Note: the PDK is modified. The flow below ran on IHP SG13G2 with a modified .lib file, in which the cells' delays, pin capacitances and power were randomly rescaled. The results are therefore not those of the original IHP SG13G2. The other PDK files (.lef, .gds, wire RC) are unchanged.

File: src/rtl/fsmc_bus_master_pkg.sv
// Shared FSMC definitions: master state encoding, phase counter width and
// the peripheral register map seen by both the master and the slave side.
package fsmc_bus_master_pkg;

  typedef enum logic [1:0] {
    ST_IDLE,
    ST_SETUP,
    ST_STROBE,
    ST_HOLD
  } fsmc_state_t;

  localparam int unsigned PHASE_W = 4;

  localparam logic [7:0] ADR_LOW  = 8'h00;
  localparam logic [7:0] ADR_HIGH = 8'h01;
  localparam logic [7:0] DATA     = 8'h02;

  function automatic bit phase_len_ok(input int unsigned len);
    return (len >= 1) && (len <= 15);
  endfunction

endpackage

File: src/rtl/fsmc_bus_master_if.sv
// Local request/response handshake plus the FSMC pad-side signals.
interface fsmc_bus_master_if #(
  parameter int unsigned ADRW = 8,
  parameter int unsigned DATW = 16
);
  logic            req_valid;
  logic            req_ready;
  logic            req_write;
  logic [ADRW-1:0] req_adr;
  logic [DATW-1:0] req_wdata;
  logic            rsp_valid;
  logic [DATW-1:0] rsp_rdata;
  logic            aNE;
  logic            aNOE;
  logic            aNWE;
  logic [ADRW-1:0] aA;
  logic [DATW-1:0] d_out;
  logic [DATW-1:0] d_in;
  logic            d_oe;

  modport master (
    input  req_valid, req_write, req_adr, req_wdata, d_in,
    output req_ready, rsp_valid, rsp_rdata,
    output aNE, aNOE, aNWE, aA, d_out, d_oe
  );

  modport slave (
    output req_valid, req_write, req_adr, req_wdata, d_in,
    input  req_ready, rsp_valid, rsp_rdata,
    input  aNE, aNOE, aNWE, aA, d_out, d_oe
  );
endinterface

File: src/rtl/fsmc_phase_timer.sv
// Down-counter shared by all bus phases: load length-1, flag when at zero.
module fsmc_phase_timer
  import fsmc_bus_master_pkg::*;
(
  input  logic               clk,
  input  logic               rst,
  input  logic               i_load,
  input  logic [PHASE_W-1:0] i_value,
  output logic               o_zero
);

  logic [PHASE_W-1:0] r_cnt;

  always_ff @(posedge clk) begin
    if (rst) begin
      r_cnt <= '0;
    end else if (i_load) begin
      r_cnt <= i_value;
    end else if (r_cnt != '0) begin
      r_cnt <= r_cnt - 1'b1;
    end
  end

  assign o_zero = (r_cnt == '0);

endmodule

File: src/rtl/fsmc_bus_master.sv
// FSMC asynchronous-SRAM style bus master: one request at a time through
// SETUP / STROBE / HOLD phases, every pad output driven from a flop.
module fsmc_bus_master
  import fsmc_bus_master_pkg::*;
#(
  parameter int unsigned ADRW   = 8,
  parameter int unsigned DATW   = 16,
  parameter int unsigned ADDSET = 2,
  parameter int unsigned DATAST = 3,
  parameter int unsigned HOLD   = 1
) (
  input logic               clk,
  input logic               rst,
  fsmc_bus_master_if.master bus
);

  if (!phase_len_ok(ADDSET) || !phase_len_ok(DATAST) || !phase_len_ok(HOLD)) begin : g_bad_timing
    $fatal(1, "fsmc_bus_master: ADDSET, DATAST and HOLD must each be in 1..15");
  end

  if ($bits(bus.aA) != ADRW || $bits(bus.d_out) != DATW) begin : g_bad_width
    $fatal(1, "fsmc_bus_master: interface widths do not match ADRW/DATW");
  end

  localparam logic [PHASE_W-1:0] LD_SETUP  = PHASE_W'(ADDSET - 1);
  localparam logic [PHASE_W-1:0] LD_STROBE = PHASE_W'(DATAST - 1);
  localparam logic [PHASE_W-1:0] LD_HOLD   = PHASE_W'(HOLD - 1);

  fsmc_state_t        r_state;
  fsmc_state_t        w_state_nxt;
  logic               r_write;
  logic               w_accept;
  logic               w_zero;
  logic               w_load;
  logic [PHASE_W-1:0] w_load_val;
  logic               w_write_nxt;
  logic               w_ne_nxt;
  logic               w_noe_nxt;
  logic               w_nwe_nxt;
  logic               w_oe_nxt;
  logic               w_rsp_nxt;
  logic               w_capture;

  assign bus.req_ready = (r_state == ST_IDLE);
  assign w_accept      = bus.req_valid && (r_state == ST_IDLE);

  fsmc_phase_timer u_timer (
    .clk     (clk),
    .rst     (rst),
    .i_load  (w_load),
    .i_value (w_load_val),
    .o_zero  (w_zero)
  );

  always_ff @(posedge clk) begin
    if (rst) begin
      r_state <= ST_IDLE;
    end else begin
      r_state <= w_state_nxt;
    end
  end

  always_comb begin
    w_state_nxt = r_state;
    w_load      = 1'b0;
    w_load_val  = '0;
    unique case (r_state)
      ST_IDLE: if (w_accept) begin
        w_state_nxt = ST_SETUP;
        w_load      = 1'b1;
        w_load_val  = LD_SETUP;
      end
      ST_SETUP: if (w_zero) begin
        w_state_nxt = ST_STROBE;
        w_load      = 1'b1;
        w_load_val  = LD_STROBE;
      end
      ST_STROBE: if (w_zero) begin
        w_state_nxt = ST_HOLD;
        w_load      = 1'b1;
        w_load_val  = LD_HOLD;
      end
      ST_HOLD: if (w_zero) begin
        w_state_nxt = ST_IDLE;
      end
      default: w_state_nxt = ST_IDLE;
    endcase
  end

  // Pad values are decoded from the upcoming state and then registered, so
  // each pad flop tracks r_state exactly while having no input-to-pad path.
  always_comb begin
    w_write_nxt = w_accept ? bus.req_write : r_write;
    w_ne_nxt    = (w_state_nxt == ST_IDLE);
    w_noe_nxt   = !((w_state_nxt == ST_STROBE) && !w_write_nxt);
    w_nwe_nxt   = !((w_state_nxt == ST_STROBE) && w_write_nxt);
    w_oe_nxt    = (w_state_nxt != ST_IDLE) && w_write_nxt;
    w_rsp_nxt   = (r_state == ST_HOLD) && (w_state_nxt == ST_IDLE);
    w_capture   = (r_state == ST_STROBE) && w_zero && !r_write;
  end

  always_ff @(posedge clk) begin
    if (rst) begin
      r_write       <= 1'b0;
      bus.aNE       <= 1'b1;
      bus.aNOE      <= 1'b1;
      bus.aNWE      <= 1'b1;
      bus.d_oe      <= 1'b0;
      bus.rsp_valid <= 1'b0;
      bus.aA        <= '0;
      bus.d_out     <= '0;
      bus.rsp_rdata <= '0;
    end else begin
      r_write       <= w_write_nxt;
      bus.aNE       <= w_ne_nxt;
      bus.aNOE      <= w_noe_nxt;
      bus.aNWE      <= w_nwe_nxt;
      bus.d_oe      <= w_oe_nxt;
      bus.rsp_valid <= w_rsp_nxt;
      if (w_accept) begin
        bus.aA    <= bus.req_adr;
        bus.d_out <= bus.req_wdata;
      end
      if (w_capture) begin
        bus.rsp_rdata <= bus.d_in;
      end
    end
  end

endmodule
File: src/flat_wrapper.sv
// flat-port wrapper written by rule: the top's interface ports become plain ports
module fsmc_bus_master_flat import fsmc_bus_master_pkg::*;
#(
  parameter int unsigned ADRW   = 8,
  parameter int unsigned DATW   = 16,
  parameter int unsigned ADDSET = 2,
  parameter int unsigned DATAST = 3,
  parameter int unsigned HOLD   = 1
)
  (clk, rst, bus_req_valid, bus_req_write, bus_req_adr, bus_req_wdata, bus_d_in, bus_req_ready, bus_rsp_valid, bus_rsp_rdata, bus_aNE, bus_aNOE, bus_aNWE, bus_aA, bus_d_out, bus_d_oe);
  fsmc_bus_master_if #(.ADRW(ADRW), .DATW(DATW)) bus_i ();
  input logic clk;
  input logic rst;
  input wire logic [$bits(bus_i.req_valid)-1:0] bus_req_valid;
  input wire logic [$bits(bus_i.req_write)-1:0] bus_req_write;
  input wire logic [$bits(bus_i.req_adr)-1:0] bus_req_adr;
  input wire logic [$bits(bus_i.req_wdata)-1:0] bus_req_wdata;
  input wire logic [$bits(bus_i.d_in)-1:0] bus_d_in;
  output wire logic [$bits(bus_i.req_ready)-1:0] bus_req_ready;
  output wire logic [$bits(bus_i.rsp_valid)-1:0] bus_rsp_valid;
  output wire logic [$bits(bus_i.rsp_rdata)-1:0] bus_rsp_rdata;
  output wire logic [$bits(bus_i.aNE)-1:0] bus_aNE;
  output wire logic [$bits(bus_i.aNOE)-1:0] bus_aNOE;
  output wire logic [$bits(bus_i.aNWE)-1:0] bus_aNWE;
  output wire logic [$bits(bus_i.aA)-1:0] bus_aA;
  output wire logic [$bits(bus_i.d_out)-1:0] bus_d_out;
  output wire logic [$bits(bus_i.d_oe)-1:0] bus_d_oe;
  assign bus_i.req_valid = bus_req_valid;
  assign bus_i.req_write = bus_req_write;
  assign bus_i.req_adr = bus_req_adr;
  assign bus_i.req_wdata = bus_req_wdata;
  assign bus_i.d_in = bus_d_in;
  assign bus_req_ready = bus_i.req_ready;
  assign bus_rsp_valid = bus_i.rsp_valid;
  assign bus_rsp_rdata = bus_i.rsp_rdata;
  assign bus_aNE = bus_i.aNE;
  assign bus_aNOE = bus_i.aNOE;
  assign bus_aNWE = bus_i.aNWE;
  assign bus_aA = bus_i.aA;
  assign bus_d_out = bus_i.d_out;
  assign bus_d_oe = bus_i.d_oe;
  fsmc_bus_master #(.ADRW(ADRW), .DATW(DATW), .ADDSET(ADDSET), .DATAST(DATAST), .HOLD(HOLD)) u_core (.clk(clk), .rst(rst), .bus(bus_i));
endmodule
File: config.mk
export PLATFORM = ihp-sg13g2
export DESIGN_NAME = fsmc_bus_master_flat
export DESIGN_NICKNAME = d
export VERILOG_FILES = /design/src/rtl/fsmc_bus_master_pkg.sv /design/src/rtl/fsmc_bus_master_if.sv /design/src/rtl/fsmc_phase_timer.sv /design/src/rtl/fsmc_bus_master.sv /design/src/flat_wrapper.sv
export SDC_FILE = /design/constraint.sdc
export NUM_CORES = 1
export LEC_CHECK = 0
export BUFFER_PORTS_ARGS = -buffer_cell sg13g2_buf_2
export CORE_ASPECT_RATIO = 0.6
export CORE_UTILIZATION = 55
export DETAILED_ROUTE_END_ITERATION = 10
export LIB_FILES = /design/modified/sg13g2_stdcell_typ_1p20V_25C.lib
export PLACE_DENSITY_LB_ADDON = 0.2
export SLEW_MARGIN = 20
export SYNTH_ARGS = -nofsm -noshare
export SYNTH_HDL_FRONTEND = slang
export SYNTH_SLANG_ARGS = --single-unit
File: constraint.sdc
create_clock -name clk -period 2.9 [get_ports clk]
set_clock_uncertainty 0.1 [all_clocks]
set_input_delay 0.435 -clock clk [delete_from_list [all_inputs] [get_ports clk]]
set_output_delay 0.435 -clock clk [all_outputs]
set_load 0.03 [all_outputs]
File: ihp-sg13g2_excerpts/config.mk
# From ihp-sg13g2/config.mk (excerpt)
# The design's config.mk overrides what is set with ?=.
export DONT_USE_CELLS += \
sg13g2_lgcp_1 \
sg13g2_sighold \
sg13g2_slgcp_1 \
sg13g2_dfrbp_2
export IO_PLACER_V ?= Metal2
export IO_PLACER_H ?= Metal3
export CORE_MARGIN ?= 17.5
export PLACE_DENSITY ?= 0.65
export MIN_ROUTING_LAYER    ?= Metal2
export MAX_ROUTING_LAYER    ?= Metal5
File: ihp-sg13g2_excerpts/tech.lef
# From ihp-sg13g2/lef/sg13g2_tech.lef (excerpt)
LAYER Metal2
  TYPE ROUTING ;
  DIRECTION VERTICAL ;
  PITCH 0.48 ;
  WIDTH 0.20 ;
END Metal2
LAYER Metal3
  TYPE ROUTING ;
  DIRECTION HORIZONTAL ;
  PITCH 0.42 ;
  WIDTH 0.20 ;
END Metal3
LAYER Metal4
  TYPE ROUTING ;
  DIRECTION VERTICAL ;
  PITCH 0.48 ;
  WIDTH 0.20 ;
END Metal4
LAYER Metal5
  TYPE ROUTING ;
  DIRECTION HORIZONTAL ;
  PITCH 0.42 ;
  WIDTH 0.20 ;
END Metal5
# From ihp-sg13g2/lef/sg13g2_stdcell.lef (excerpt)
SITE CoreSite
  CLASS CORE ;
  SIZE 0.48 BY 3.78 ;
END CoreSite
File: ihp-sg13g2_excerpts/setRC.tcl
# From ihp-sg13g2/setRC.tcl (excerpt)
# kohm/um and pF/um, for estimates until the routed wires are extracted.
set_layer_rc -layer Metal2 -resistance 2.53519E-03 -capacitance 1.69121E-04
set_layer_rc -layer Metal3 -resistance 1.54329E-03 -capacitance 1.82832E-04
set_layer_rc -layer Metal4 -resistance 6.31424E-04 -capacitance 1.66454E-04
set_layer_rc -layer Metal5 -resistance 6.84051E-04 -capacitance 8.57431E-05
set_wire_rc -signal -resistance 2.07259E-03 -capacitance 1.73072E-04
set_wire_rc -clock -resistance 2.48603E-03 -capacitance 1.44812E-04
File: ihp-sg13g2_excerpts/modified/cells.lib
/* modified .lib: these are not the original PDK's values */
/* An excerpt, not the whole library; the values are the modified ones that the flow read. It holds,
   for a selection of cell families, the type with the most instances after synthesis of run 1. It
   also covers part of the worst setup path after layout of run 1. Some of that path's arcs have
   their delay table, with only the index points near the path's slews and loads. Of an arc's
   conditions, only those that set its delay on the path are kept. Further tables are examples, with
   their first few index points only. Everything else is left out. */
/* /design/modified/sg13g2_stdcell_typ_1p20V_25C.lib (modified) */
library (sg13g2_stdcell_typ_1p20V_25C) {
  delay_model : table_lookup;
  capacitive_load_unit (1,pf);
  leakage_power_unit : "1pW";
  time_unit : "1ns";
  voltage_unit : "1V";
  input_threshold_pct_fall : 50;
  input_threshold_pct_rise : 50;
  nom_voltage : 1.2;
  output_threshold_pct_fall : 50;
  output_threshold_pct_rise : 50;
  slew_lower_threshold_pct_fall : 20;
  slew_lower_threshold_pct_rise : 20;
  slew_upper_threshold_pct_fall : 80;
  slew_upper_threshold_pct_rise : 80;
  power_lut_template (POWER_7x7ds1) {
    variable_1 : input_transition_time;
    variable_2 : total_output_net_capacitance;
  }
  lu_table_template (TIMING_DELAY_7x7ds1) {
    variable_1 : input_net_transition;
    variable_2 : total_output_net_capacitance;
  }
  power_lut_template (passive_POWER_7x1ds1) {
    variable_1 : input_transition_time;
  }
  cell (sg13g2_a21oi_1) {
    area : 9.072;
    cell_leakage_power : 191.177;
    pin (Y) {
      direction : "output";
      function : "!((A1*A2)+B1)";
      timing () {
        related_pin : "A1";
        timing_sense : negative_unate;
        timing_type : combinational;
        cell_rise (TIMING_DELAY_7x7ds1) {
          index_1 ("0.0186, 0.0966, 0.174");
          index_2 ("0.001, 0.0234, 0.039");
          values ( \
            "0.0661434, 0.251971, 0.378918", \
            "0.102433, 0.297738, 0.425283", \
            "0.122299, 0.336217, 0.465385" \
          );
        }
      }
    }
    pin (A1) {
      direction : "input";
      capacitance : 0.00298378;
      rise_capacitance : 0.00295606;
      fall_capacitance : 0.0030115;
    }
    pin (A2) {
      direction : "input";
      capacitance : 0.003019;
      rise_capacitance : 0.00306486;
      fall_capacitance : 0.00297313;
    }
    pin (B1) {
      direction : "input";
      capacitance : 0.00284951;
      rise_capacitance : 0.00291931;
      fall_capacitance : 0.00277971;
    }
  }
  cell (sg13g2_and3_1) {
    area : 12.7008;
    cell_leakage_power : 177.461;
    pin (X) {
      direction : "output";
      function : "(A*B*C)";
      timing () {
        related_pin : "A";
        timing_sense : positive_unate;
        timing_type : combinational;
        cell_rise (TIMING_DELAY_7x7ds1) {
          index_1 ("0.0186, 0.0966");
          index_2 ("0.001, 0.0234");
          values ( \
            "0.0997894, 0.183714", \
            "0.135087, 0.219578" \
          );
        }
      }
    }
    pin (A) {
      direction : "input";
      capacitance : 0.00349929;
      rise_capacitance : 0.00348947;
      fall_capacitance : 0.00350911;
    }
    pin (B) {
      direction : "input";
      capacitance : 0.00346989;
      rise_capacitance : 0.00352801;
      fall_capacitance : 0.00341176;
    }
    pin (C) {
      direction : "input";
      capacitance : 0.00348102;
      rise_capacitance : 0.00355572;
      fall_capacitance : 0.00340632;
    }
  }
  cell (sg13g2_buf_1) {
    area : 7.2576;
    cell_leakage_power : 155.547;
    pin (X) {
      direction : "output";
      function : "A";
      timing () {
        related_pin : "A";
        timing_sense : positive_unate;
        timing_type : combinational;
        cell_rise (TIMING_DELAY_7x7ds1) {
          index_1 ("0.0966, 0.174, 0.3294");
          index_2 ("0.039, 0.0648, 0.108");
          values ( \
            "0.196733, 0.269984, 0.392724", \
            "0.21863, 0.292005, 0.414581", \
            "0.25111, 0.324153, 0.446586" \
          );
        }
      }
    }
    pin (A) {
      direction : "input";
      capacitance : 0.00282924;
      rise_capacitance : 0.00286591;
      fall_capacitance : 0.00279256;
    }
  }
  cell (sg13g2_dfrbpq_1) {
    area : 48.9888;
    cell_leakage_power : 592.199;
    pin (Q) {
      direction : "output";
      function : "IQ";
      timing () {
        related_pin : "CLK";
        timing_sense : non_unate;
        timing_type : rising_edge;
        cell_fall (TIMING_DELAY_7x7ds1) {
          index_1 ("0.0186, 0.0966");
          index_2 ("0.001, 0.0234, 0.039");
          values ( \
            "0.246856, 0.334589, 0.38997", \
            "0.30703, 0.394965, 0.450565" \
          );
        }
      }
    }
    pin (CLK) {
      direction : "input";
      capacitance : 0.00276968;
      rise_capacitance : 0.00296935;
      fall_capacitance : 0.00253673;
      internal_power () {
        rise_power (passive_POWER_7x1ds1) {
          index_1 ("0.0186, 0.0966, 0.174");
          values ( \
            "0.00950025, 0.00916803, 0.00919073" \
          );
        }
      }
    }
    pin (D) {
      direction : "input";
      capacitance : 0.00141962;
      rise_capacitance : 0.00140953;
      fall_capacitance : 0.00142972;
    }
    pin (RESET_B) {
      direction : "input";
      capacitance : 0.00508666;
      rise_capacitance : 0.00509659;
      fall_capacitance : 0.00507838;
    }
    ff (IQ,IQN) {
      clear : "RESET_B'";
      clocked_on : "CLK";
      next_state : "D";
    }
  }
  cell (sg13g2_inv_1) {
    area : 5.4432;
    cell_leakage_power : 104.585;
    pin (Y) {
      direction : "output";
      function : "!(A)";
      timing () {
        related_pin : "A";
        timing_sense : negative_unate;
        timing_type : combinational;
        cell_rise (TIMING_DELAY_7x7ds1) {
          index_1 ("0.0186, 0.0966");
          index_2 ("0.001, 0.0234, 0.039");
          values ( \
            "0.0265285, 0.109517, 0.165297", \
            "0.0513851, 0.164319, 0.222321" \
          );
        }
      }
    }
    pin (A) {
      direction : "input";
      capacitance : 0.0026954;
      rise_capacitance : 0.00274405;
      fall_capacitance : 0.00264677;
    }
  }
  cell (sg13g2_mux2_1) {
    area : 18.144;
    cell_leakage_power : 238.949;
    pin (X) {
      direction : "output";
      function : "(!S*A0)+(S*A1)";
    }
    pin (A0) {
      direction : "input";
      capacitance : 0.00316983;
      rise_capacitance : 0.00321823;
      fall_capacitance : 0.00312141;
    }
    pin (A1) {
      direction : "input";
      capacitance : 0.00328846;
      rise_capacitance : 0.00333667;
      fall_capacitance : 0.00324024;
    }
    pin (S) {
      direction : "input";
      capacitance : 0.00575735;
      rise_capacitance : 0.00581011;
      fall_capacitance : 0.00570459;
    }
  }
  cell (sg13g2_mux2_2) {
    area : 19.9584;
    pin (X) {
      direction : "output";
      function : "(!S*A0)+(S*A1)";
      timing () {
        related_pin : "S";
        timing_sense : negative_unate;
        timing_type : combinational;
        when : "(A0 * !A1)";
        cell_fall (TIMING_DELAY_7x7ds1) {
          index_1 ("0.174, 0.3294");
          index_2 ("0.001, 0.0468, 0.078");
          values ( \
            "0.367007, 0.501502, 0.566494", \
            "0.419405, 0.553825, 0.61849" \
          );
        }
      }
    }
    pin (A0) {
      direction : "input";
      capacitance : 0.00316017;
      rise_capacitance : 0.00320517;
      fall_capacitance : 0.00311516;
    }
    pin (A1) {
      direction : "input";
      capacitance : 0.00327781;
      rise_capacitance : 0.00332296;
      fall_capacitance : 0.00323265;
    }
    pin (S) {
      direction : "input";
      capacitance : 0.00574809;
      rise_capacitance : 0.005801;
      fall_capacitance : 0.00569515;
    }
  }
  cell (sg13g2_nand3_1) {
    area : 9.072;
    cell_leakage_power : 122.931;
    pin (Y) {
      direction : "output";
      function : "!(A*B*C)";
      timing () {
        related_pin : "A";
        timing_sense : negative_unate;
        timing_type : combinational;
        cell_rise (TIMING_DELAY_7x7ds1) {
          index_1 ("0.0186, 0.0966, 0.174");
          index_2 ("0.001, 0.0234");
          values ( \
            "0.0443202, 0.15464", \
            "0.085279, 0.228997", \
            "0.105604, 0.288085" \
          );
        }
      }
    }
    pin (A) {
      direction : "input";
      capacitance : 0.00308135;
      rise_capacitance : 0.00311984;
      fall_capacitance : 0.00304287;
    }
    pin (B) {
      direction : "input";
      capacitance : 0.00322015;
      rise_capacitance : 0.00333295;
      fall_capacitance : 0.00310735;
    }
    pin (C) {
      direction : "input";
      capacitance : 0.00318771;
      rise_capacitance : 0.00331727;
      fall_capacitance : 0.00305816;
    }
  }
  cell (sg13g2_nor2b_1) {
    area : 9.072;
    cell_leakage_power : 197.992;
    pin (Y) {
      direction : "output";
      function : "!(A+!B_N)";
      internal_power () {
        related_pin : "B_N";
        rise_power (POWER_7x7ds1) {
          index_1 ("0.0186, 0.0966");
          index_2 ("0.001, 0.0234, 0.039");
          values ( \
            "0.00554462, 0.00575716, 0.00574199", \
            "0.00541801, 0.00569007, 0.00580912" \
          );
        }
      }
    }
    pin (A) {
      direction : "input";
      capacitance : 0.0039467;
      rise_capacitance : 0.00404646;
      fall_capacitance : 0.00384693;
    }
    pin (B_N) {
      direction : "input";
      capacitance : 0.00305901;
      rise_capacitance : 0.00309978;
      fall_capacitance : 0.00301825;
    }
  }
  cell (sg13g2_nor3_2) {
    area : 16.3296;
    pin (Y) {
      direction : "output";
      function : "!(A+B+C)";
      timing () {
        related_pin : "B";
        timing_sense : negative_unate;
        timing_type : combinational;
        cell_rise (TIMING_DELAY_7x7ds1) {
          index_1 ("0.0966, 0.174, 0.3294");
          index_2 ("0.001, 0.0468, 0.078");
          values ( \
            "0.0883512, 0.295503, 0.431917", \
            "0.102767, 0.321428, 0.458103", \
            "0.120599, 0.370929, 0.510948" \
          );
        }
      }
    }
    pin (A) {
      direction : "input";
      capacitance : 0.00777558;
      rise_capacitance : 0.00768678;
      fall_capacitance : 0.00786438;
    }
    pin (B) {
      direction : "input";
      capacitance : 0.00776493;
      rise_capacitance : 0.0077627;
      fall_capacitance : 0.00776714;
    }
    pin (C) {
      direction : "input";
      capacitance : 0.007522;
      rise_capacitance : 0.00775325;
      fall_capacitance : 0.00729073;
    }
  }
  cell (sg13g2_o21ai_1) {
    area : 9.072;
    cell_leakage_power : 121.574;
    pin (Y) {
      direction : "output";
      function : "!((A1+A2)*B1)";
      timing () {
        related_pin : "A1";
        timing_sense : negative_unate;
        timing_type : combinational;
        cell_rise (TIMING_DELAY_7x7ds1) {
          index_1 ("0.0186, 0.0966, 0.174");
          index_2 ("0.001, 0.0234");
          values ( \
            "0.0848887, 0.284006", \
            "0.121092, 0.325161", \
            "0.144633, 0.360382" \
          );
        }
      }
      internal_power () {
        related_pin : "B1";
        rise_power (POWER_7x7ds1) {
          index_1 ("0.0186, 0.0966");
          index_2 ("0.001, 0.0234");
          values ( \
            "0.00172614, 0.00224959", \
            "0.00156982, 0.00200902" \
          );
        }
      }
    }
    pin (A1) {
      direction : "input";
      capacitance : 0.00441673;
      rise_capacitance : 0.00453808;
      fall_capacitance : 0.00429539;
    }
    pin (A2) {
      direction : "input";
      capacitance : 0.00437619;
      rise_capacitance : 0.00462108;
      fall_capacitance : 0.00413129;
    }
    pin (B1) {
      direction : "input";
      capacitance : 0.00420462;
      rise_capacitance : 0.0043225;
      fall_capacitance : 0.00408673;
    }
  }
  cell (sg13g2_or3_1) {
    area : 12.7008;
    cell_leakage_power : 178.008;
    pin (X) {
      direction : "output";
      function : "(A+B+C)";
    }
    pin (A) {
      direction : "input";
      capacitance : 0.00363192;
      rise_capacitance : 0.00364673;
      fall_capacitance : 0.00361712;
    }
    pin (B) {
      direction : "input";
      capacitance : 0.00353868;
      rise_capacitance : 0.00359013;
      fall_capacitance : 0.00348723;
    }
    pin (C) {
      direction : "input";
      capacitance : 0.00336431;
      rise_capacitance : 0.00349915;
      fall_capacitance : 0.00322949;
    }
  }
  cell (sg13g2_or4_1) {
    area : 14.5152;
    pin (X) {
      direction : "output";
      function : "(A+B+C+D)";
      timing () {
        related_pin : "B";
        timing_sense : positive_unate;
        timing_type : combinational;
        cell_fall (TIMING_DELAY_7x7ds1) {
          index_1 ("0.0966, 0.174");
          index_2 ("0.001, 0.0234, 0.039");
          values ( \
            "0.290991, 0.412917, 0.470903", \
            "0.31872, 0.4415, 0.499814" \
          );
        }
      }
    }
    pin (A) {
      direction : "input";
      capacitance : 0.00362299;
      rise_capacitance : 0.00364143;
      fall_capacitance : 0.00360455;
    }
    pin (B) {
      direction : "input";
      capacitance : 0.00349601;
      rise_capacitance : 0.00354515;
      fall_capacitance : 0.00344688;
    }
    pin (C) {
      direction : "input";
      capacitance : 0.00345015;
      rise_capacitance : 0.00352152;
      fall_capacitance : 0.00337879;
    }
    pin (D) {
      direction : "input";
      capacitance : 0.00333521;
      rise_capacitance : 0.0034812;
      fall_capacitance : 0.00318921;
    }
  }
  cell (sg13g2_tiehi) {
    area : 7.2576;
    cell_leakage_power : 86.5185;
    pin (L_HI) {
      direction : "output";
      function : "1";
    }
  }
  cell (sg13g2_xor2_1) {
    area : 14.5152;
    cell_leakage_power : 251.351;
    pin (X) {
      direction : "output";
      function : "(A^B)";
      timing () {
        related_pin : "A";
        timing_sense : non_unate;
        timing_type : combinational;
        cell_rise (TIMING_DELAY_7x7ds1) {
          index_1 ("0.0186, 0.0966, 0.174");
          index_2 ("0.001, 0.0234");
          values ( \
            "0.109231, 0.354641", \
            "0.162452, 0.416207", \
            "0.195021, 0.468032" \
          );
        }
      }
    }
    pin (A) {
      direction : "input";
      capacitance : 0.00574527;
      rise_capacitance : 0.00581365;
      fall_capacitance : 0.00567688;
    }
    pin (B) {
      direction : "input";
      capacitance : 0.00513561;
      rise_capacitance : 0.00521677;
      fall_capacitance : 0.00505445;
    }
  }
}
# results with the modified .lib
# Word level (Yosys, flattened, before mapping)
# Index checks and enable logic that the tools add are counted.
# totals
in_bits,44
output_inout_bits,46
rom_bits,0
word_cells,48
latch_bits,0
regBits,52
n_memories,0
mem_bits_rw,0
# op_classes
reduce_logical,18
shifts,0
mul,0
n_eq_ne,4
mux,14
magnitude_cmp,0
div_mod_pow,0
n_bitwise,0
n_addsub,1
# ops
op,count
two-way mux 2 bit,5
two-way mux 4 bit,2
one-hot mux 2 bit (4 select lines),1
one-hot mux 4 bit (2 select lines),1
logical AND 1 bit,7
"== test 2 bit, second input constant",3
logical NOT 1 bit,4
logical NOT 2 bit,2
logical NOT 4 bit,1
two-way mux 1 bit,4
nonzero test 2 bit,2
nonzero test 4 bit,1
"subtractor 4 x 1 -> 4 bit, second input constant",1
"== test 2 x 1 -> 1 bit, second input constant",1
one-hot mux 1 bit (2 select lines),1
OR reduction 2 bit,1

# Depth between registers and ports, before layout
# Gate-level depths: netlist of run 1.
# logic_depth
word_depth,7
ltp_mapped,6

# Hierarchy
# From an unflattened synthesis of run 1, not the netlist that was laid out.
# unflattened
cells_unflattened,237
area_unflattened_um2,4122.3
# modules_own_cells
mod,area_per_inst_um2,instances,cells_per_inst
fsmc_bus_master,3708.6,1,212
fsmc_phase_timer,413.6,1,25

# Worst setup path before layout of run 1
# No wires, ideal clock.
# synth_path
path_type,register -> register
startpoint,register u_core.u_timer.r_cnt[0]
endpoint,register u_core.bus.rsp_rdata[10] (netlist name)
path_stages_with_launch,5
t_required_ns,2.592
t_arrival_ns,1.463
synth_period_minus_slack_ns,1.771
slack_ns,1.129
path_cell_list,dfrbpq_1 -> or4_1 -> nor3_2 -> buf_8 -> mux2_1
# synth_between
elab_chain_cells,3
# synth_lines
item,line_no,source
from (decl),fsmc_phase_timer.sv:12,logic [PHASE_W-1:0] r_cnt;
from (signal assigned),fsmc_phase_timer.sv:18,r_cnt <= i_value;
from (signal assigned),fsmc_phase_timer.sv:20,r_cnt <= r_cnt - 1'b1;
logical NOT 4 bit,fsmc_phase_timer.sv:24,assign o_zero = (r_cnt == '0);
logical AND 1 bit (2 in series),fsmc_bus_master.sv:99,w_capture = (r_state == ST_STROBE) && w_zero && !r_write;
# Every way passes these cells.
# A chain may end at the register's enable or synchronous reset.

# Worst setup path after layout of run 1
# layout_path
startpoint,register u_core.u_timer.r_cnt[0]
endpoint,register u_core.bus.rsp_rdata[3] (netlist name)
# layout_between
elab_chain_cells,3
# layout_lines
item,line_no
logical NOT 4 bit,fsmc_phase_timer.sv:24
logical AND 1 bit (2 in series),fsmc_bus_master.sv:99
# Every way passes these cells.

# Use of the excerpt's cells after synthesis of run 1
# synth_cells_by_type
lib_cell,count,area_um2
dfrbpq_1,52,2547.4
nor2b_1,34,308.4
o21ai_1,28,254.0
a21oi_1,27,244.9
nand3_1,24,217.7
buf_1,14,101.6
mux2_1,11,199.6
mux2_2,6,119.8
inv_1,5,27.2
or3_1,2,25.4
nor3_2,1,16.3
or4_1,1,14.5
xor2_1,1,14.5
and3_1,1,12.7
tiehi,1,7.3
types not in the excerpt (12),28,342.9
all cells,236,4454.3

# Cell delays on the worst setup path of the routed design of run 1
# Loads are pin plus wire capacitance. Wire resistance can move a delay away from a plain table lookup.
# layout_path_start
path_type,register -> register
launch_clock_arrival_ns,0.2449
# layout_path_arcs
lib_cell,arc,edge_in_out,input_wire_delay_ns,input_transition_ns,fanout,output_load_pF,arc_delay_ns
dfrbpq_1,CLK to Q,rise to fall,0.0000,0.0444,6,0.0293,0.3754
or4_1,B to X,fall to fall,0.0003,0.1526,4,0.0235,0.4339
nor3_2,B to Y,fall to rise,0.0003,0.1464,3,0.0140,0.1585
buf_1,A to X,rise to rise,0.0000,0.1349,7,0.0533,0.2475
mux2_2,S to X,rise to fall,0.0011,0.2259,1,0.0040,0.3932
# layout_capture
t_arrival_ns,1.8551
t_required_ns,2.8483
slack_ns,0.9932

# results with the modified .lib
==> results of run 1 <==
[worst min-delay path by stage]
stage / start / to / slack [ps] / depth (start not counted)
after floorplan: u_core.u_timer.r_cnt[3] / u_core.u_timer.r_cnt[3] / 340 / 2
after global placement: u_core.u_timer.r_cnt[3] / u_core.u_timer.r_cnt[3] / 370 / 2
after detailed placement: u_core.u_timer.r_cnt[3] / u_core.u_timer.r_cnt[3] / 380 / 2
after CTS: bus_req_wdata[3] / u_core.bus.d_out[3] / 320 / 3
after global routing: bus_req_wdata[14] / u_core.bus.d_out[14] / 320 / 3
final: bus_req_wdata[14] / u_core.bus.d_out[14] / 340 / 3
[layer usage]
metal   global-route usage (%)  part of all wire [%]  vias up
Metal5                       0                     0        -
Metal4                       0                  0.98        0
Metal3                    12.0                    43       21
Metal2                    19.0                    56      876
Metal1                       -                     -     1126
[metrics by stage]
step,setup WS [ps],hold WS [ps],instance area [sq um]
after floorplan,1130,344,4820
after global placement,1050,368,5590
after detailed placement,1000,375,5590
after CTS,982,323,5750
after global routing,782,317,5750
final,993,340,5750
[layout make-up]
class,instances,share of cell area [%]
Multi-Input combinational cell,158,28.5
Tie cell,52,6.56
Sequential cell,52,44.3
Inverter,5,0.473
Clock buffer,13,2.78
Timing Repair Buffer,116,17.4
[cells in the final DEF, fill, tap and decap left out]
master / netlist / final
nand2_1: 4 / 4
a21o_1: 1 / 1
dfrbpq_1: 52 / 52
a221oi_1: 2 / 2
mux2_1: 11 / 11
tiehi: 1 / 52
xor2_1: 1 / 1
a22oi_1: 1 / 1
a21oi_1: 27 / 27
nor4_1: 1 / 1
nor2b_1: 34 / 34
nand4_1: 1 / 1
or3_1: 2 / 2
nor2_1: 3 / 3
nor3_2: 1 / 1
buf_1: 14 / 31
buf_2: 0 / 89
nand3_1: 24 / 24
mux2_2: 6 / 6
nor3_1: 5 / 5
buf_4: 0 / 9
o21ai_1: 28 / 28
nand2b_1: 3 / 3
inv_1: 5 / 5
and3_1: 1 / 1
or4_1: 1 / 1
nor2b_2: 1 / 1
[synthesized netlist by cell type, types with 2 or more instances]
cell	count
a21oi_1	27
a221oi_1	2
buf_1	14
buf_8	5
dfrbpq_1	52
inv_1	5
mux2_1	11
mux2_2	6
nand2_1	4
nand2b_1	3
nand3_1	24
nor2_1	3
nor2b_1	34
nor3_1	5
o21ai_1	28
or3_1	2
[power groups by stage]
stage | Sequential [mW] | Clock (mW) | Combinational [mW]
detailed placement | 0.947 | 0 | 0.315
floorplan | 0.990 | 0 | 0.182
CTS | 0.935 | 0.266 | 0.316
global placement | 0.945 | 0 | 0.310
finish | 0.935 | 0.257 | 0.316
global route | 0.939 | 0.296 | 0.347
[sequential cells by signal, indices dropped and copies added (netlist names)]
register,cells
u_core.bus.d_out,16
u_core.bus.rsp_rdata,16
u_core.bus.aA,8
u_core.u_timer.r_cnt,4
u_core.r_state,2
u_core.bus.aNE,1
u_core.bus.aNOE,1
u_core.bus.aNWE,1
u_core.bus.d_oe,1
u_core.bus.rsp_valid,1
u_core.r_write,1
[cells by family after synthesis]
family	after synthesis	share of synthesized area [%]
buffers and inverters	25	5.87
muxes	17	7.17
xor gates and xnor gates	1	0.326
AOI/OAI and AO/OA	59	12.4
DFF	52	57.2
and+or+nand+nor	81	16.9
other	1	0.163
[tightest hold or removal path, delay by kind of cell]
family                 cells  cell delay [ps]
AO/OA/AOI/OAI              1               80
buffers and inverters      1               60
AND/OR/NAND/NOR            1               60
==> flow_metrics.tcl, run 1 <==
set metrics [dict create \
    fin_crit_sh_pct 65.8 \
    multi_input_area_sq_um 1640 \
    min_path_type "in -> reg" \
    synth_area_sq_um 4450 \
    dp.cells 383 \
    path_class "reg -> reg" \
    synth_ff_type "dfrbpq_1" \
    p_sw_share_pct 25.7 \
    htree_num_levels 3 \
    p_leak_nw 231 \
    drv_slew 0 \
    port_buffers 89 \
    antenna_found_initial 0 \
    setup_viol_count_final 0 \
    cp.arrival_ps 1860 \
    die_area_sq_um 15800 \
    hold_viol_final 0 \
    fillers 374 \
    cp_slowest_cell "or4_1" \
    seqPwrFrac_pct 62.0 \
    power_frac_comb_pct 21.0 \
    core_area_sq_um 7870 \
    clock_tree.root_cell "buf_4" \
    cp-start-kind "register" \
    wire_per_inst_um 21.8 \
    p_sw_uw 387 \
    grt_pass1_vias 2147 \
    path_cells "or4_1, nor3_2, buf_1, mux2_2" \
    p_int_mw 1.12 \
    grt_remaining_overflow 0 \
    synth_cell_types 27 \
    dr.pass1.iters 4 \
    cts_resized 0 \
    metal3_wirelength_um 3750 \
    power_density_nw_per_um2 262 \
    dp_hpwl_um 7050 \
    drv_fanout 0 \
    synth_top_area_share_pct 57.2 \
    cts_buffer_depth 2 \
    boundaryPins 90 \
    drive_gt1_share_pct 26.8 \
    slowest_delay_ps 430 \
    clkPwrFrac_pct 17.0 \
    synth_area_per_cell_sq_um 18.9 \
    grt_use_total_pct 7.55 \
    tap_cells 0 \
    cts_setup_buffers 0 \
    fin_setup_tns_ps 0 \
    final_cells 396 \
    clkSinkCount 52 \
    ys_ff_latch 52 \
    period_needed_ps 1910 \
    die-height_um 105 \
    num_vias 2023 \
    die_w_um 151 \
    cp_num_buf_inv 1 \
    gp_congestion 0.499 \
    reg2reg_from "u_core.u_timer.r_cnt[0]" \
    clk_pin_slew_ps 50 \
    syn2layout_area_growth_pct 29.2 \
    routed_wl_um 8630 \
    crit_end "u_core.bus.rsp_rdata[3]" \
    yosysSeqAreaShare_pct 57.2 \
    grt_pass1_wl_um 13300 \
    cts_tree "built" \
    drt-metal2-wl_um 4800 \
    total_power_mw 1.51 \
    final_nets 438 \
    grt_max_degree 9 \
    synth.area.top_cells "dfrbpq_1 (57%), nor2b_1 (6.9%), o21ai_1 (5.7%), a21oi_1 (5.5%), nand3_1 (4.9%)" \
    cts_buffers 9 \
    r2r_setup_slack_ps 990 \
    slew_headroom_pct 80.8 \
    seqCellArea_sq_um 2550 \
    setup.worst_path.start "u_core.u_timer.r_cnt[0]" \
    yosys_warnings 1 \
    utilization_pct 73.1 \
    status "finished, final reports clean" \
    crit_cells 4 \
    yosysTopAreaCell "dfrbpq_1" \
    tightest_slew_ps 481 \
    syn_inst 236 \
    r2r_end "u_core.bus.rsp_rdata[3]" \
    peakVddDrop_mv 2.72 \
    fmax_mhz 524 \
    num_antenna_cells 0 \
    cpLargestDelayFamily "simple AND/OR/NAND/NOR gates" \
    postRouteAntennaNets 0 \
    required_ps 2850 \
    clk_latency_ps 250 \
    rsz0062_at_grt "false" \
    avgViaCountPerCell 5.11 \
    rr_worst_depth 4 \
    holdBufCountCts 0 \
    drc_errors 0 \
    drtIter0Drc 104 \
    fp-row-count 18 \
    critPathMaxFanout 7 \
    cap_violations 0 \
    initial_core_util_pct 56.6 \
    wl_metal4_um 85 \
    cp-end-kind "register" \
]
(Power assumes the default switching activity.)
==> run 2, diff against run 1 <==
--- a/config.mk
+++ b/config.mk
@@ -7,7 +7,7 @@
 export LEC_CHECK = 0
 export BUFFER_PORTS_ARGS = -buffer_cell sg13g2_buf_2
 export CORE_ASPECT_RATIO = 0.6
-export CORE_UTILIZATION = 55
+export CORE_UTILIZATION = 51
 export DETAILED_ROUTE_END_ITERATION = 10
 export LIB_FILES = /design/modified/sg13g2_stdcell_typ_1p20V_25C.lib
 export PLACE_DENSITY_LB_ADDON = 0.2
==> constraint.sdc (replaced) <==
create_clock -name clk -period 1.85 [get_ports clk]
set_clock_uncertainty 0.1 [all_clocks]
set_input_delay 0.2775 -clock clk [delete_from_list [all_inputs] [get_ports clk]]
set_output_delay 0.2775 -clock clk [all_outputs]
set_load 0.03 [all_outputs]
# results with the modified .lib
==> flow_metrics.tcl, run 2 (synthesis results as in run 1) <==
set metrics [dict create \
    fin_setup_tns_ps 0 \
    drive_gt1_share_pct 28.7 \
    slew_headroom_pct 87.6 \
    grt_pass1_wl_um 14400 \
    core_area_sq_um 8160 \
    mostFrequentLayoutCells "buf_2 (95), dfrbpq_1 (52), tiehi (52)" \
    peakVddDrop_mv 10.3 \
    power_density_nw_per_um2 412 \
    clkPwrFrac_pct 17.1 \
    grt_max_degree 9 \
    avgViaCountPerCell 5.21 \
    dr.pass1.iters 4 \
    reg_top3 "u_core.bus.d_out (16), u_core.bus.rsp_rdata (16), u_core.bus.aA (8)" \
    num_antenna_cells 0 \
    seqCellArea_sq_um 2550 \
    path_cells "or4_1, nor3_2, buf_2, mux2_2" \
    cp_num_buf_inv 1 \
    num_vias 2089 \
    clk_latency_ps 250 \
    cp_slowest_cell "dfrbpq_1" \
    die_w_um 156 \
    die-height_um 107 \
    clock_tree.root_cell "buf_4" \
    die_area_sq_um 16700 \
    utilization_pct 71.2 \
    r2r_setup_slack_ps 100 \
    wire_per_inst_um 23.1 \
    p_sw_uw 628 \
    boundaryPins 90 \
    hold_viol_final 0 \
    multi_input_area_sq_um 1640 \
    p_leak_nw 246 \
    initial_core_util_pct 54.6 \
    cts_buffers 9 \
    dp_hpwl_um 7500 \
    dp_slack_ps 68.8 \
    port_buffers 89 \
    cp-start-kind "register" \
    cpLargestDelayFamily "simple AND/OR/NAND/NOR gates" \
    routed_wl_um 9280 \
    fmax_mhz 572 \
    tap_cells 0 \
    clkSinkCount 52 \
    final_cells 401 \
    min_path_type "in -> reg" \
    clk_pin_slew_ps 50 \
    postLayoutSetupSlackWorst_ps 103 \
    final_common_cell "buf_2" \
    drtIter0Drc 167 \
    seqPwrFrac_pct 61.2 \
    power_frac_comb_pct 21.8 \
    fin_crit_sh_pct 94.4 \
    rsz0062_at_grt "false" \
    p_sw_share_pct 26.2 \
    slowest_delay_ps 370 \
    cts_tree "built" \
    cap_violations 0 \
    critPathMaxFanout 8 \
    setup_viol_count_final 0 \
    fillers 409 \
    path_class "reg -> reg" \
    p_int_mw 1.77 \
    syn2layout_area_growth_pct 30.5 \
    grt_remaining_overflow 0 \
    status "finished, final reports clean" \
    required_ps 1800 \
    grt_pass1_vias 2222 \
    total_power_mw 2.40 \
    cp-end-kind "register" \
    holdBufCountCts 0 \
    postRouteAntennaNets 0 \
    dp.cells 387 \
    antenna_found_initial 0 \
    tightest_slew_ps 311 \
    drv_slew 0 \
    drc_errors 0 \
    gp_congestion 0.526 \
    period_needed_ps 1750 \
    htree_num_levels 3 \
    cp.arrival_ps 1700 \
    final_nets 443 \
    drv_fanout 0 \
    cts_buffer_depth 2 \
    grt_use_total_pct 7.73 \
    fp-row-count 18 \
]
==> run 2: cell type report <==
class	count	area share (%)
tie cells	52	6.49
inverters	5	0.499
multi-input cells	158	28.3
repair buffers	121	18.2
flip-flops and latches	52	43.8
clock buffers	13	2.75
==> run 2: worst paths after layout <==
check	startpoint	endpoint	cells after the start
setup / recovery	u_core.u_timer.r_cnt[1]	u_core.bus.rsp_rdata[7]	4
hold / removal	bus_req_wdata[8]	u_core.bus.d_out[8]	3
hold reg to reg	u_core.bus.d_out[0]	u_core.bus.d_out[0]	2
setup reg to reg	u_core.u_timer.r_cnt[1]	u_core.bus.rsp_rdata[7]	4
==> run 2: stage by stage <==
| stage | area, sq um | hold slack [ps] |
|---|---|---|
| floorplan | 4820 | 344 |
| global placement | 5640 | 365 |
| detailed placement | 5640 | 391 |
| CTS | 5800 | 169 |
| global route | 5820 | 171 |
| finish | 5820 | 180 |
==> run 2: routing by layer <==
metal	wire (um)	vias to the layer above	GRT usage, %
Metal1	-	1141	-
Metal5	0	-	0
Metal4	104	0	0
Metal3	4080	28	12.2
Metal2	5090	920	19.8
==> run 2: tightest hold or removal path, cell delays in order <==
cell	delay (ps)
buf_2	60
nand3_1	60
a21oi_1	80
==> run 2: what timing repair did <==
action / in CTS / in global routing
setup endpoints to repair: 0 / 11
setup buffers: 0 / 1
gates resized for setup: 0 / 3
==> run 2: power groups by stage <==
stage / logic (mW) / registers, mW / clock network, mW
final: 0.522 / 1.47 / 0.409
after global routing: 0.570 / 1.47 / 0.455
after CTS: 0.517 / 1.47 / 0.416
after detailed placement: 0.514 / 1.48 / 0
after global placement: 0.501 / 1.48 / 0
after floorplan: 0.286 / 1.55 / 0
==> run 3, diff against run 2 <==
--- a/config.mk
+++ b/config.mk
@@ -9,6 +9,7 @@
 export CORE_ASPECT_RATIO = 0.6
 export CORE_UTILIZATION = 51
 export DETAILED_ROUTE_END_ITERATION = 10
+export GPL_ROUTABILITY_DRIVEN = 1
 export LIB_FILES = /design/modified/sg13g2_stdcell_typ_1p20V_25C.lib
 export PLACE_DENSITY_LB_ADDON = 0.2
 export SLEW_MARGIN = 20
==> constraint.sdc (replaced) <==
create_clock -name clk -period 1.7 [get_ports clk]
set_clock_uncertainty 0.1 [all_clocks]
set_input_delay 0.255 -clock clk [delete_from_list [all_inputs] [get_ports clk]]
set_output_delay 0.255 -clock clk [all_outputs]
set_load 0.03 [all_outputs]
# results with the modified .lib
==> flow_metrics.tcl, run 3 (synthesis results as in run 1) <==
set metrics [dict create \
    dr.pass1.iters 4 \
    die-height_um 107 \
    tightest_slew_ps 307 \
    clk_pin_slew_ps 50 \
    routed_wl_um 8780 \
    drc_errors 0 \
    final_common_cell "buf_2" \
    drtIter0Drc 148 \
    reg_top3 "u_core.bus.d_out (16), u_core.bus.rsp_rdata (16), u_core.bus.aA (8)" \
    status "finished, final reports clean" \
    cp-end-kind "register" \
    tap_cells 0 \
    cp.arrival_ps 1590 \
    syn2layout_area_growth_pct 32.5 \
    cap_violations 0 \
    core_area_sq_um 8160 \
    grt_pass1_wl_um 13500 \
    grt_max_degree 9 \
    power_density_nw_per_um2 444 \
    path_class "reg -> reg" \
    fin_crit_sh_pct 96.5 \
    fp-row-count 18 \
    setup_viol_count_final 0 \
    grt_pass1_vias 2218 \
    cts_buffers 9 \
    slew_headroom_pct 87.7 \
    cts_buffer_depth 2 \
    critPathMaxFanout 8 \
    dp_hpwl_um 7290 \
    cp-start-kind "register" \
    antenna_found_initial 0 \
    die_w_um 156 \
    required_ps 1650 \
    grt_use_total_pct 7.22 \
    clock_tree.root_cell "buf_4" \
    cts_tree "built" \
    initial_core_util_pct 54.6 \
    num_vias 2106 \
    fmax_mhz 609 \
    period_needed_ps 1640 \
    boundaryPins 90 \
    finalHoldWorstSlack_ps 160 \
    postRouteAntennaNets 0 \
    cts_setup_buffers 0 \
    drv_slew 0 \
    rsz0062_at_grt "true" \
    gp_congestion 0.516 \
    avgViaCountPerCell 5.14 \
    num_antenna_cells 0 \
    placed_area_sq_um 5700 \
    drv_fanout 0 \
    design_area_sq_um 5900 \
    hold_viol_final 0 \
    total_power_mw 2.62 \
    final_nets 449 \
    htree_num_levels 3 \
    clkSinkCount 52 \
    port_buffers 89 \
    peakVddDrop_mv 4.12 \
    die_area_sq_um 16700 \
    drive_gt1_share_pct 28.8 \
    p_leak_nw 245 \
    grt_remaining_overflow 0 \
    clk_latency_ps 250 \
    wire_per_inst_um 21.4 \
    mostFrequentLayoutCells "buf_2 (96), tiehi (52), dfrbpq_1 (50)" \
    min_path_type "in -> reg" \
]
==> run 3: path summary, 6_finish.rpt <==
path / from / endpoint / slack, ps / cells past startpoint
min: bus_req_wdata[15] / u_core.bus.d_out[15] / 160 / 3
max reg2reg: u_core.u_timer.r_cnt[1] / u_core.bus.rsp_rdata[4] / 60 / 4
min reg2reg: u_core.bus.aA[5] / u_core.bus.aA[5] / 410 / 2
max: u_core.u_timer.r_cnt[1] / u_core.bus.rsp_rdata[4] / 60 / 4
==> run 3: layer usage <==
| layer | global-route usage (%) | up-vias | wire, um |
|---|---|---|---|
| Metal1 | - | 1156 | - |
| Metal2 | 17.8 | 925 | 4740 |
| Metal3 | 11.9 | 25 | 3940 |
| Metal4 | 0 | 0 | 100 |
| Metal5 | 0 | - | 0 |
==> run 3: layout make-up <==
type / count / area (sq um)
fill: 387 / 2260
sequential: 52 / 2550
multi-input combinational: 158 / 1650
tie: 52 / 377
clock inverter: 3 / 16.3
clock buffer: 13 / 160
timing repair buffer: 127 / 1120
inverter: 5 / 27.2
==> run 3: timing repair <==
action | 4_1_cts | 5_1_grt
endpoints found under the setup margin | 6 | 15
hold buffers | 0 | 0
resized for setup | 1 | 3
==> run 3: power by group <==
group | switching [mW] | internal (mW)
clock network | 0.260 | 0.186
registers | 0.0493 | 1.55
logic | 0.366 | 0.212
==> run 3: metrics by stage <==
step	setup WS, ps	TNS [ps]	utilization, %	cells
3_5_place_dp	0.509	0	69.9	394
4_1_cts	25.3	0	72.0	410
5_1_grt	-19.3	-101	72.3	410
3_3_place_gp	35.1	0	69.9	394
6_report	58.9	0	72.3	410
2_1_floorplan	2.76	0	-	287
==> run 3: worst max-delay path, cell delays in order (launching register included) <==
cell and delay (ps):
dfrbpq_2 350, or4_1 330, nor3_2 140, buf_4 180, mux2_2 330
